--- src/rtl/regbank_pkg.sv ---
// Shared definitions for the register-bank write-port arbiter.
package regbank_pkg;

    localparam int NREQ_DEF = 4;
    localparam int DW_DEF   = 16;
    localparam int AW_DEF   = 3;

    typedef enum logic [1:0] {
        IDLE  = 2'd0,
        WRITE = 2'd1,
        STALL = 2'd2
    } state_e;

    // Width of a requester index.
    function automatic int calc_idw(input int n);
        return $clog2(n);
    endfunction

endpackage

--- src/rtl/regbank_wr_arbiter_rr_pick.sv ---
// Round-robin picker: rotate the valid vector so ptr sits at bit 0,
// priority-encode the lowest set bit, then rotate the result back.
module rr_pick #(
    parameter int NREQ = 4,
    parameter int IDW  = 2
) (
    input  logic [NREQ-1:0] valid,
    input  logic [IDW-1:0]  ptr,
    output logic [NREQ-1:0] grant,
    output logic [IDW-1:0]  idx,
    output logic            any_valid
);

    logic [2*NREQ-1:0] dbl;
    logic [NREQ-1:0]   rot;
    logic [IDW-1:0]    pos;
    logic [IDW:0]      abs_idx;
    logic              found;

    // Rotate, priority encode, rotate back.
    always_comb begin
        dbl   = {valid, valid} >> ptr;
        rot   = dbl[NREQ-1:0];
        pos   = '0;
        found = 1'b0;
        for (int unsigned j = 0; j < NREQ; j++) begin
            if (!found && rot[j]) begin
                pos   = IDW'(j);
                found = 1'b1;
            end
        end
        abs_idx = {1'b0, pos} + {1'b0, ptr};
        if (abs_idx >= (IDW+1)'(NREQ)) begin
            abs_idx = abs_idx - (IDW+1)'(NREQ);
        end
        idx       = abs_idx[IDW-1:0];
        grant     = '0;
        if (found) begin
            grant[idx] = 1'b1;
        end
        any_valid = found;
    end

endmodule

--- src/rtl/regbank_wr_arbiter.sv ---
// Write-port arbiter for the register bank: round-robin pick among NREQ
// requesters, one registered write per cycle, honours bank back-pressure.
module regbank_wr_arbiter
    import regbank_pkg::*;
#(
    parameter int NREQ = NREQ_DEF,
    parameter int DW   = DW_DEF,
    parameter int AW   = AW_DEF
) (
    input  logic                        clk,
    input  logic                        rst_n,
    input  logic [NREQ-1:0]             req_valid,
    input  logic [NREQ*AW-1:0]          req_addr,
    input  logic [NREQ*DW-1:0]          req_data,
    output logic [NREQ-1:0]             req_ready,
    input  logic                        wr_stall,
    output logic                        wr_en,
    output logic [AW-1:0]               wr_addr,
    output logic [DW-1:0]               wr_data,
    output logic [calc_idw(NREQ)-1:0]   grant_id
);

    localparam int IDW = calc_idw(NREQ);

    state_e          state_q, state_d;
    logic [IDW-1:0]  ptr_q, ptr_d;
    logic [AW-1:0]   wr_addr_q, wr_addr_d;
    logic [DW-1:0]   wr_data_q, wr_data_d;
    logic [IDW-1:0]  grant_id_q, grant_id_d;

    logic [NREQ-1:0] pick_onehot;
    logic [IDW-1:0]  pick_idx;
    logic            any_valid;
    logic            out_free;
    logic            xfer;

    rr_pick #(
        .NREQ (NREQ),
        .IDW  (IDW)
    ) u_rr_pick (
        .valid     (req_valid),
        .ptr       (ptr_q),
        .grant     (pick_onehot),
        .idx       (pick_idx),
        .any_valid (any_valid)
    );

    // Accept a request when the output register is empty or draining this cycle.
    always_comb begin
        out_free  = (state_q == IDLE) || !wr_stall;
        xfer      = any_valid && out_free && rst_n;
        req_ready = xfer ? pick_onehot : '0;
    end

    // Next-state logic.
    always_comb begin
        state_d = state_q;
        case (state_q)
            IDLE:         state_d = xfer ? WRITE : IDLE;
            WRITE, STALL: begin
                if (wr_stall) begin
                    state_d = STALL;
                end else begin
                    state_d = xfer ? WRITE : IDLE;
                end
            end
            default:      state_d = IDLE;
        endcase
    end

    // Output decode: a write is presented in WRITE and held in STALL.
    always_comb begin
        wr_en    = (state_q != IDLE);
        wr_addr  = wr_addr_q;
        wr_data  = wr_data_q;
        grant_id = grant_id_q;
    end

    // Load the winner into the output register and advance the pointer past it.
    always_comb begin
        ptr_d      = ptr_q;
        wr_addr_d  = wr_addr_q;
        wr_data_d  = wr_data_q;
        grant_id_d = grant_id_q;
        if (xfer) begin
            ptr_d      = (pick_idx == IDW'(NREQ-1)) ? '0 : pick_idx + 1'b1;
            wr_addr_d  = req_addr[pick_idx*AW +: AW];
            wr_data_d  = req_data[pick_idx*DW +: DW];
            grant_id_d = pick_idx;
        end
    end

    // State, pointer and output registers.
    always_ff @(posedge clk or negedge rst_n) begin
        if (!rst_n) begin
            state_q    <= IDLE;
            ptr_q      <= '0;
            wr_addr_q  <= '0;
            wr_data_q  <= '0;
            grant_id_q <= '0;
        end else begin
            state_q    <= state_d;
            ptr_q      <= ptr_d;
            wr_addr_q  <= wr_addr_d;
            wr_data_q  <= wr_data_d;
            grant_id_q <= grant_id_d;
        end
    end

endmodule
--- config.mk ---
export PLATFORM = ihp-sg13g2
export DESIGN_NAME = regbank_wr_arbiter
export DESIGN_NICKNAME = d
export VERILOG_FILES = /design/src/rtl/regbank_pkg.sv /design/src/rtl/regbank_wr_arbiter_rr_pick.sv /design/src/rtl/regbank_wr_arbiter.sv
export SDC_FILE = /design/constraint.sdc
export NUM_CORES = 1
export LEC_CHECK = 0
export ABC_AREA = 1
export BUFFER_PORTS_ARGS = -buffer_cell sg13g2_buf_2
export CAP_MARGIN = 15
export CORE_MARGIN = 20
export CORE_UTILIZATION = 45
export CTS_CLUSTER_SIZE = 5
export DETAILED_ROUTE_END_ITERATION = 10
export PLACE_DENSITY = 0.77
export SETUP_SLACK_MARGIN = 0.1
export SLEW_MARGIN = 20
export SYNTH_ARGS = -nofsm -noshare
export SYNTH_HDL_FRONTEND = slang
export SYNTH_HIERARCHICAL = 1
export SYNTH_SLANG_ARGS = --single-unit
--- constraint.sdc ---
create_clock -name clk -period 1.5 [get_ports clk]
set_clock_uncertainty 0.2 [all_clocks]
set_input_delay 0.3 -clock clk [delete_from_list [all_inputs] [get_ports clk]]
set_output_delay 0.3 -clock clk [all_outputs]
set_load 0.02 [all_outputs]
==> summary.md, run 1 <==
| Metric | Value |
|---|---|
| Final Non-Filler Cells | 536 |
| CTS clk-pin slew, worst paths | 0.05 ns |
| Status | finished with violations |
| Die ar. | roughly 0.019 mm^2 |
| Share of cells above drive strength 1 | 43.28% |
| Startpoint class of the critical path | register |
| Number of max-cap violations | 0 |
| Die Ht | 137.4 um |
| Max clock buf depth | 2 |
| Largest net degree at the start of global routing | 9 |
| Starting Density | 46.61% |
| Fin. max-slew vios | 0 |
| Overflow after GRT | 0 |
| Worst Tran Pin Value | 0.2376 ns |
| First-pass GRT wire length | about 16 mm |
| I/O pins | 109 |
| CTS buffer count | 5 |
| CTS tree | built |
| Commonest non-fill, non-tap cells in the layout | nand2_1 (115), buf_2 (113), nand2_2 (66) |
| Input/output buffers | 108 |
| Commonest non-fill, non-tap cell in the layout | nand2_1 |
| ANT cells | 0 |
| Register area share after synthesis | 28.67% |
| DR vias/cell | 4.823 |
| DRT antenna net count | 0 |
| Ys flop type | dfrbpq_1 |
| H-tree depth | 2 |
| Critical path arrival | roughly 1.4 ns |
| GR peak layer | Metal2 |
| Vias | 2585 |
| Yosys cell types | 22 |
| CTS sink cnt | 25 |
| Worst setup EP type | primary output |
| Vias in the first global route | 2601 |
| Placed Cells | between 500 and 600 |
| Horiz. Die Dim | roughly 140 um |
| Max-fanout violation count | 0 |
| Crit path top cell by count | nand2_2 |
| Hpwl dp | 8.864 mm |
| Mapped Nets | ~460 |
| Synthesized instance count | ~370 |
| GPL Wtd Cong | 0.5584 |
| Final Hold Vio Count | 0 |
| F_max | 522.7 MHz |
| Hold buffers post-CTS | 0 |
| Synthesis Warnings | 4 |
| Slowest stage delay, CP | 0.27 ns |
| Synthesized cell area | between 0.004 and 0.005 mm^2 |
| Root Driver | buf_4 |
| Initial antenna violation count | 0 |
| Failing checks | setup timing |
| Hold_ws | 0.07096 ns |
| GRT Metal3 Usage | 10.89% |
| Global-route track usage on Metal2 | 20.21% |
| CP required | 1.00 ns |
| CP max FO | 6 |
| Crit path kind | register to primary output |
| Drc violations | 0 |
| Drt wl/cell | 19.30 um |
| Metal4 usage | 0% |
| Final min period | 1.913 ns |
| Routed wire length | 10.34 mm |
| All-Layer GR Usage | 7.479% |
| Unrepaired setup endpoints after global routing | yes |
| Core Area | 0.009163 mm^2 |
| Syn_area_per_cell | 11.42 um^2 |
| Final setup viols | 28 |
| PnR worst setup slack | -0.4133 ns |
| Initial DRC count | 105 |
| Tap Cells | 0 |
| DRT Pass-1 Iters | 4 |
| Crit path cell chain | inv_8, nand2_2, nand2_2, nand2_2, nand2_2, nor2_2, buf_1, nand3_1, nand2_2, buf_2, nand2_1, nand2_2, nor2_2, nor2b_2, buf_8 |
| Worst path slowest cell | dfrbpq_2 |
| Flops & latches, synth | 25 |
| Area Overhead vs Synth | 42.10% |
| Final period util | 127.6% |
| Clock latency on the worst-skew pair | 0.19 ns |
| Max transition margin | 90.52% |
| Fin nets | 618 |
| Row cnt | 25 |
| Worst min path class | primary input to register |
## critical path: cells and delay by family (launching register included)
kind	cells	cell delay [ns]
AND/OR/NAND/NOR	11	0.65
buffers and inverters	4	0.31
flip-flops	1	0.27
## per-stage QoR
step	utilization, %	worst slack (ns)	cell area [um^2]	setup TNS, ns
6_report	66.24	-0.4133	6069	-8.406
5_1_grt	66.24	-0.5284	6069	-12.41
4_1_cts	65.52	-0.4322	6004	-8.014
3_5_place_dp	61.70	-0.3485	5654	-8.071
3_3_place_gp	61.70	-0.2944	5654	-6.625
2_1_floorplan	-	-0.04181	4371	-0.7927
## worst paths after layout
check / startpoint / end / slack, ns / cells past startpoint
max in group asynchronous: rst_n / wr_data[4]$_DFFE_PN0P_ / 0.51 / 3
worst min register to register: state_q[0]$_DFF_PN0_ / state_q[1]$_DFF_PN0_ / 0.09 / 1
min in group asynchronous: rst_n / wr_data[7]$_DFFE_PN0P_ / 0.28 / 2
worst min-delay path: wr_stall / state_q[1]$_DFF_PN0_ / 0.07 / 3
worst max register to register: ptr_q[0]$_DFFE_PN0P_ / wr_data[4]$_DFFE_PN0P_ / -0.33 / 19
worst max-delay path: ptr_q[0]$_DFFE_PN0P_ / req_ready[2] / -0.41 / 15
## area by class of cell
cell class,instances,area [um^2]
sequential,25,1228
clock inverter,3,16.33
inverter,46,306.6
multi-input combinational,285,2513
timing repair buffer,172,1932
clock buffer,5,72.58
fill,507,3094
## synthesized netlist by cell type (2+ instances only)
master / number / area share (%)
nand2_1: 138 / 23
nand2_2: 43 / 11
inv_1: 42 / 5.4
nand3_1: 26 / 5.5
dfrbpq_1: 25 / 29
nor2_1: 23 / 3.9
nor2b_1: 23 / 4.9
nand2b_1: 20 / 4.2
buf_8: 8 / 4.4
buf_1: 4 / 0.68
o21ai_1: 4 / 0.85
buf_2: 3 / 0.64
a21oi_1: 2 / 0.42
buf_16: 2 / 2.1
nand2b_2: 2 / 0.68
nor2_2: 2 / 0.51
xnor2_1: 2 / 0.68
## repair_timing
item                       4_1_cts  5_1_grt
pin swaps                       14        9
setup buffers                    7        2
resized for setup               32       15
setup endpoints to repair       28       28
## state kept, by name, indices dropped and copies added, names as in the netlist
signal	count
wr_data	16
wr_addr	3
grant_id	2
ptr_q	2
state_q	2
## kinds of logic (layout without fill, tap and decap cells)
kind of cell	after synthesis	count (layout)	share of synthesized area, %
buf+inv	64	226	15.21
flops	25	25	28.67
simple gates	277	277	54.16
xor+xnor	2	2	0.6797
compound gates	6	6	1.274
## routing by layer
metal / routed length (um) / part of all wire, %
Metal3: 4082 / 39
Metal5: 0 / 0
Metal4: 218 / 2.1
Metal2: 6043 / 58
Power of run 1 is not shown: default switching activity piles up to over one toggle a cycle in this logic, so the estimate is an artifact.
==> run 2: changes to the inputs <==
- ABC_AREA: 1 -> not set
- CORE_ASPECT_RATIO: not set -> 0.75
- CORE_UTILIZATION: 45 -> 41
==> run 2 against run 1 <==
  * The run still ends with setup timing unresolved
  * Global-route usage barely moved
  * Routed wire length fell by 17%
  * Die area fell by 17%
  * Critical path type is now register to register
  * First-iteration DRC count fell by 39%
  * Non-clock buffer count fell by 14
  * Flip-flop and latch count unchanged
  * Highest routed layer unchanged
==> summary.md, run 2 <==
| Metric | Value |
|---|---|
| PnR worst setup slack | -0.08923 ns (was -0.4133 ns) |
| Power Total | between 3 and 4 mW |
| Crit path kind | register to register (was register to primary output) |
| Status | finished with violations (unchanged) |
| Max FFs per register | 16 (unchanged) |
| Hold_ws | 0.05285 ns (was 0.07096 ns) |
| Syn_area_per_cell | 23.18 um^2 (was 11.42 um^2) |
| Row cnt | 18 (was 25) |
| Mapped Nets | 211 (was 457) |
| Largest net degree at the start of global routing | 9 (unchanged) |
| First-pass GRT wire length | 12.53 mm (was 16.16 mm) |
| Flops & latches, synth | 25 (unchanged) |
| VDD IR-drop max | 6.520 mV |
| Number of max-cap violations | 0 (unchanged) |
| Pwr/cell area | 792.8 mW/mm^2 |
| CTS tree | built (unchanged) |
| Final Non-Filler Cells | 285 (was 536) |
| Final period util | 105.9% (was 127.6%) |
| Metal2 wire length | 4.203 mm (was 6.043 mm) |
| Max clock buf depth | 2 (unchanged) |
| Commonest non-fill, non-tap cell in the layout | buf_2 (was nand2_1) |
| Placed Cells | 269 (was 519) |
| GPL Wtd Cong | 0.6100 (was 0.5584) |
| CTS sink cnt | 25 (unchanged) |
| CTS buffer count | 5 (unchanged) |
| Horiz. Die Dim | 138.2 um (was 137.4 um) |
| Worst setup EP type | register (was primary output) |
| Final instance area | 0.004569 mm^2 (was 0.006069 mm^2) |
| R2R setup slack | -0.09 ns (was -0.33 ns) |
| All-Layer GR Usage | 7.486% (was 7.479%) |
| Vias in the first global route | 1718 (was 2601) |
| DRT Pass-1 Iters | 4 (unchanged) |
| I/O pins | 109 (unchanged) |
| DR vias/cell | 5.368 (was 4.823) |
| Initial antenna violation count | 0 (unchanged) |
| Synthesized instance count | 128 (was 374) |
| CP required | 1.38 ns (was 1.00 ns) |
| Clock latency on the worst-skew pair | 0.20 ns (was 0.19 ns) |
| Final Hold Vio Count | 0 (unchanged) |
| Tap Cells | 0 (unchanged) |
| Die Ht | 113.7 um (was 137.4 um) |
| Metal3 WL | 4.176 mm (was 4.082 mm) |
| Synthesized cell area | 0.002967 mm^2 (was 0.004271 mm^2) |
| Final min period | 1.589 ns (was 1.913 ns) |
| Worst Tran Pin Value | 0.2368 ns (was 0.2376 ns) |
| Leakage power total | around 170 nW |
| Routed wire length | 8.577 mm (was 10.34 mm) |
| ANT cells | 0 (unchanged) |
| Share of Yosys cell area claimed by the top area cell type | 41.28% (was 28.67%) |
| Drt wl/cell | 30.09 um (was 19.30 um) |
| Placed cell area | 0.004204 mm^2 (was 0.005654 mm^2) |
| Drc violations | 0 (unchanged) |
| Starting Density | 44.53% (was 46.61%) |
| Hpwl dp | 7.290 mm (was 8.864 mm) |
| Fin util | 68.57% (was 66.24%) |
| H-tree depth | 2 (unchanged) |
| Commonest non-fill, non-tap cells in the layout | buf_2 (120), buf_1 (24), mux2_1 (23), dfrbpq_1 (23), mux4_1 (19) (was nand2_1 (115), buf_2 (113), nand2_2 (66)) |
| Core Area | 0.006662 mm^2 (was 0.009163 mm^2) |
| Input/output buffers | 108 (unchanged) |
| Critical path arrival | 1.47 ns (was 1.41 ns) |
| Register area share after synthesis | 41.28% (was 28.67%) |
| Overflow after GRT | 0 (unchanged) |
| Ys flop type | dfrbpq_1 (unchanged) |
| Initial DRC count | 64 (was 105) |
| Vias | 1530 (was 2585) |
| Max-fanout violation count | 0 (unchanged) |
| Synthesis Warnings | 4 (unchanged) |
| Hold buffers post-CTS | 0 (unchanged) |
| CP max FO | 5 (was 6) |
| Most frequent cells after synthesis | dfrbpq_1 (25), mux2_1 (23), mux4_1 (19) (was nand2_1 (138), nand2_2 (43), inv_1 (42)) |
| Final setup viols | 20 (was 28) |
| DRT antenna net count | 0 (unchanged) |
| Dpl ws | -0.2999 ns (was -0.3485 ns) |
| Root Driver | buf_4 (unchanged) |
| CTS clk-pin slew, worst paths | 0.05 ns (about the same) |
| Failing checks | setup timing (unchanged) |
| Area Overhead vs Synth | 54.01% (was 42.10%) |
| Share of cells above drive strength 1 | 53.68% (was 43.28%) |
| Fin. max-slew vios | 0 (unchanged) |
| Yosys cell types | 24 (was 22) |
| Fin nets | 367 (was 618) |
| Die ar. | 0.01571 mm^2 (was 0.01889 mm^2) |
| Sum of negative setup slack | -1.495 ns (was -8.406 ns) |
| Max transition margin | 90.55% (was 90.52%) |
| Count leader, synth | dfrbpq_1 (was nand2_1) |
| Synth area leader | dfrbpq_1 (unchanged) |
| Startpoint class of the critical path | register (unchanged) |
| Worst min path class | primary input to register (unchanged) |
| Top post-synthesis cells by area | dfrbpq_1 (41%), mux4_1 (24%), mux2_1 (14%) (was dfrbpq_1 (29%), nand2_1 (23%), nand2_2 (11%)) |
| Metal4 Routed Length | 197 um (was 218 um) |
| Unrepaired setup endpoints after global routing | yes (unchanged) |
| F_max | 629.2 MHz (was 522.7 MHz) |
-- run 2: cell types whose count changed after synthesis, sizes merged, moves of 3 or more --
cell,before,now
nand2,181,2
buf,18,9
nand3,26,1
nor2,25,12
inv,46,10
nand2b,22,0
nor2b,23,2
mux4,0,19
a21oi,2,8
o21ai,4,7
mux2,0,23
-- run 2: repair_timing --
action / 4_1_cts / 5_1_grt
pin swaps: 8 / 2
cloned: 0 / 0
setup endpoints to repair: 24 / 27
gates resized for setup: 19 / 17
setup buffers: 7 / 1
-- run 2: cell type report --
type | count | area [um^2]
fill | 324 | 2094
timing repair buffer | 158 | 1631
multi-input combinational | 84 | 1555
sequential | 25 | 1228
clock buffer | 5 | 72.58
inverter | 10 | 65.32
clock inverter | 3 | 16.33
-- run 2: power by group --
part           switching (mW)  internal, mW
Combinational           0.770          1.14
Clock                   0.146         0.129
Sequential              0.107          1.33
-- run 2: critical path: stages, from the launching register on --
cell,delay [ns]
dfrbpq_2,0.20
inv_2,0.03
o21ai_1,0.10
nand2_1,0.07
a221oi_1,0.22
buf_1,0.13
buf_2,0.08
buf_8,0.08
mux4_1,0.22
mux2_1,0.12
-- run 2: kinds of logic (layout without fill, tap and decap cells) --
group                     after synthesis  after routing  synth area share, %
muxes                                  42             42                38.47
DFF                                    25             25                41.28
and+or+nand+nor                        22             22                6.116
buffers and inverters                  19            176                7.095
AOI/OAI and AO/OA                      18             18                6.054
xor gates and xnor gates                2              2               0.9786
-- run 2: final timing paths --
check                                        start                      end  cells after the start
min in group asynchronous                    rst_n     state_q[0]$_DFF_PN0_                      1
min                                       wr_stall     state_q[1]$_DFF_PN0_                      2
max                           ptr_q[0]$_DFFE_PN0P_  wr_data[13]$_DFFE_PN0P_                      9
min reg2reg                wr_data[12]$_DFFE_PN0P_  wr_data[12]$_DFFE_PN0P_                      1
max reg2reg                   ptr_q[0]$_DFFE_PN0P_  wr_data[13]$_DFFE_PN0P_                      9
max in group asynchronous                    rst_n  wr_data[10]$_DFFE_PN0P_                      3
-- run 2: per-layer routing --
metal	GRT usage (%)	vias up	part of all wire [%]
Metal2	17.95	666	49
Metal1	-	827	-
Metal5	0	-	0
Metal3	12.74	37	49
Metal4	0	0	2.3
No activity file was read; power rests on OpenSTA's default activity.
==> run 3: changes to the inputs <==
- CORE_ASPECT_RATIO: 0.75 -> 0.8
==> run 3 against run 2 <==
  * The run now ends clean
  * Flip-flop and latch count unchanged
  * Hold slack improved by 0.015 ns
  * Sequential share of layout area increased by 0.93 points
  * Combinational power decreased by 5%
  * Core utilization decreased by 3.5 points
  * Die area decreased by 0.18%
  * Via count decreased by 3.3%
  * Sequential power about the same
  * Non-clock buffer count decreased by 12
==> summary.md, run 3 (same netlist as run 2, synthesis figures left out) <==
| Metric | Value |
|---|---|
| Area Overhead vs Synth | 48.87% (was 54.01%) |
| CTS clk-pin slew, worst paths | 0.05 ns (about the same) |
| Die Ht | 116.1 um (was 113.7 um) |
| Tap Cells | 0 (unchanged) |
| Unrepaired setup endpoints after global routing | yes (unchanged) |
| Hpwl dp | 6.965 mm (was 7.290 mm) |
| Sw frac | 27.80% (was 28.23%) |
| F_max | 673.5 MHz (was 629.2 MHz) |
| ANT cells | 0 (unchanged) |
| Share of cells above drive strength 1 | 54.21% (was 53.68%) |
| Die ar. | 0.01568 mm^2 (was 0.01571 mm^2) |
| Input/output buffers | 108 (unchanged) |
| Routed wire length | 8.039 mm (was 8.577 mm) |
| Worst min path class | primary input to register (unchanged) |
| Initial DRC count | 53 (was 64) |
| Hold buffers post-CTS | 0 (unchanged) |
| Fin nets | 355 (was 367) |
| Clock latency on the worst-skew pair | 0.19 ns (was 0.20 ns) |
| Core Area | 0.006791 mm^2 (was 0.006662 mm^2) |
| Startpoint class of the critical path | register (unchanged) |
| Global-route track usage on Metal2 | 17.46% (was 17.95%) |
| Commonest non-fill, non-tap cells in the layout | buf_2 (115), mux2_1 (23), dfrbpq_1 (23) (was buf_2 (120), buf_1 (24), mux2_1 (23), dfrbpq_1 (23), mux4_1 (19)) |
| Metal4 usage | 0% (unchanged) |
| Critical path arrival | 1.36 ns (was 1.47 ns) |
| Commonest non-fill, non-tap cell in the layout | buf_2 (unchanged) |
| Final period util | 98.99% (was 105.9%) |
| DRT antenna net count | 0 (unchanged) |
| H-tree depth | 2 (unchanged) |
| Net Sw Power | 978.9 uW (was 1.023 mW) |
| Dpl ws | -0.1607 ns (was -0.2999 ns) |
| Worst setup EP type | register (unchanged) |
| Horiz. Die Dim | 135.1 um (was 138.2 um) |
| Leakage power total | 185.7 nW (was 169.0 nW) |
| GRT Metal3 Usage | 10.44% (was 12.74%) |
| Worst Tran Pin Value | 0.2225 ns (was 0.2368 ns) |
| Hold_ws | 0.06741 ns (was 0.05285 ns) |
| GPL Wtd Cong | 0.6262 (was 0.6100) |
| Pwr/cell area | 797.2 mW/mm^2 (was 792.8 mW/mm^2) |
| Crit path cell chain | inv_2, o21ai_1, nand2_1, a221oi_1, buf_4, buf_16, mux4_1, mux2_1 (was inv_2, o21ai_1, nand2_1, a221oi_1, buf_1, buf_2, buf_8, mux4_1, mux2_1) |
| Cell family with most CP delay | multiplexers (unchanged) |
| Sequential power share | 40.8% (was 39.8%) |
| CP max FO | 8 (was 5) |
| Combinational Power Share | 51.5% (was 52.6%) |
| Drt wl/cell | 29.45 um (was 30.09 um) |
| I/O pins | 109 (unchanged) |
| Max clock buf depth | 2 (unchanged) |
| CP required | 1.37 ns (was 1.38 ns) |
| Int Power | 2.541 mW (was 2.599 mW) |
| Number of max-cap violations | 0 (unchanged) |
| GR peak layer | Metal2 (unchanged) |
| Worst path slowest cell | mux4_1 (was a221oi_1) |
| Row cnt | 19 (was 18) |
| CTS sink cnt | 25 (unchanged) |
| DRT Pass-1 Iters | 4 (unchanged) |
| Crit path kind | register to register (unchanged) |
| Slowest stage delay, CP | 0.23 ns (was 0.22 ns) |
| Starting Density | 43.68% (was 44.53%) |
| Max transition margin | 91.13% (was 90.55%) |
| # fillers | 342 (was 324) |
| DR vias/cell | 5.421 (was 5.368) |
| Largest net degree at the start of global routing | 9 (unchanged) |
| Max FFs per register | 16 (unchanged) |
| Drc violations | 0 (unchanged) |
| Vias in the first global route | 1564 (was 1718) |
| Fin. max-slew vios | 0 (unchanged) |
| PnR worst setup slack | 0.01518 ns (was -0.08923 ns) |
| Final min period | 1.485 ns (was 1.589 ns) |
| Final Hold Vio Count | 0 (unchanged) |
| Initial antenna violation count | 0 (unchanged) |
| Final setup viols | 0 (was 20) |
| Max-fanout violation count | 0 (unchanged) |
| Vias | 1480 (was 1530) |
| VDD IR-drop max | 9.704 mV (was 6.520 mV) |
| First-pass GRT wire length | 11.51 mm (was 12.53 mm) |
| CTS tree | built (unchanged) |
| CTS buffer count | 5 (unchanged) |
| All-Layer GR Usage | 6.788% (was 7.486%) |
| Status | complete, no violations (was finished with violations) |
| Clock share of power | 7.7% (was 7.6%) |
| Root Driver | buf_4 (unchanged) |
| Overflow after GRT | 0 (unchanged) |
| Crit path buf inv count | 3 (was 4) |
run 3: changes by cell type in the layout (fill, tap and decap cells not counted), sizes merged:
cell	change
buf	-12
run 3: final timing paths:
| kind | start | to | slack [ns] | cells after the start |
|---|---|---|---|---|
| setup / recovery | ptr_q[0]$_DFFE_PN0P_ | wr_data[5]$_DFFE_PN0P_ | 0.02 | 8 |
| hold / removal | wr_stall | state_q[1]$_DFF_PN0_ | 0.07 | 2 |
| setup reg to reg | ptr_q[0]$_DFFE_PN0P_ | wr_data[5]$_DFFE_PN0P_ | 0.02 | 8 |
| hold reg to reg | state_q[0]$_DFF_PN0_ | state_q[0]$_DFF_PN0_ | 0.10 | 1 |
| max in group asynchronous | rst_n | wr_data[12]$_DFFE_PN0P_ | 0.45 | 3 |
| min in group asynchronous | rst_n | grant_id[0]$_DFFE_PN0P_ | 0.14 | 1 |
run 3: power by group through the flow:
stage,Clock [mW],Combinational [mW],Sequential (mW)
floorplan,0,1.02,1.60
global placement,0,1.68,1.44
detailed placement,0,1.71,1.44
CTS,0.280,1.77,1.44
global route,0.296,1.90,1.46
finish,0.272,1.81,1.44
run 3: routing by layer:
metal / up-vias / routed length (um)
Metal2: 652 / 4542
Metal1: 807 / -
Metal5: - / 0
Metal3: 21 / 3405
Metal4: 0 / 91
run 3: area by class of cell:
cell class	instances	area, um^2	area share [%]
clock inverters	3	16.33	0.3698
repair buffers	146	1470	33.28
flip-flops and latches	25	1228	27.81
inverters	10	59.88	1.356
clock buffers	5	72.58	1.643
multi-input cells	84	1569	35.54
run 3: stage by stage:
stage               cells  util [%]  TNS [ns]  cell area, um^2  power (mW)
floorplan             128         -   -0.5355             3057       2.619
global placement      258     61.10    -2.732             4150       3.120
detailed placement    258     61.10    -3.291             4150       3.151
CTS                   271     64.07         0             4351       3.486
global route          273     65.03   -0.6411             4416       3.659
finish                273     65.03         0             4416       3.520
run 3: worst register-to-register path: stages (launching register included):
cell and delay [ns]:
dfrbpq_1 0.20, inv_2 0.04, o21ai_1 0.09, nand2_1 0.07, a221oi_1 0.15, buf_4 0.16
buf_16 0.10, mux4_1 0.23, mux2_1 0.12
run 3: timing repair:
item	4_1_cts	5_1_grt
resized for setup	11	12
pin swaps	5	5
setup buffers	5	2
endpoints found under the setup margin	23	27
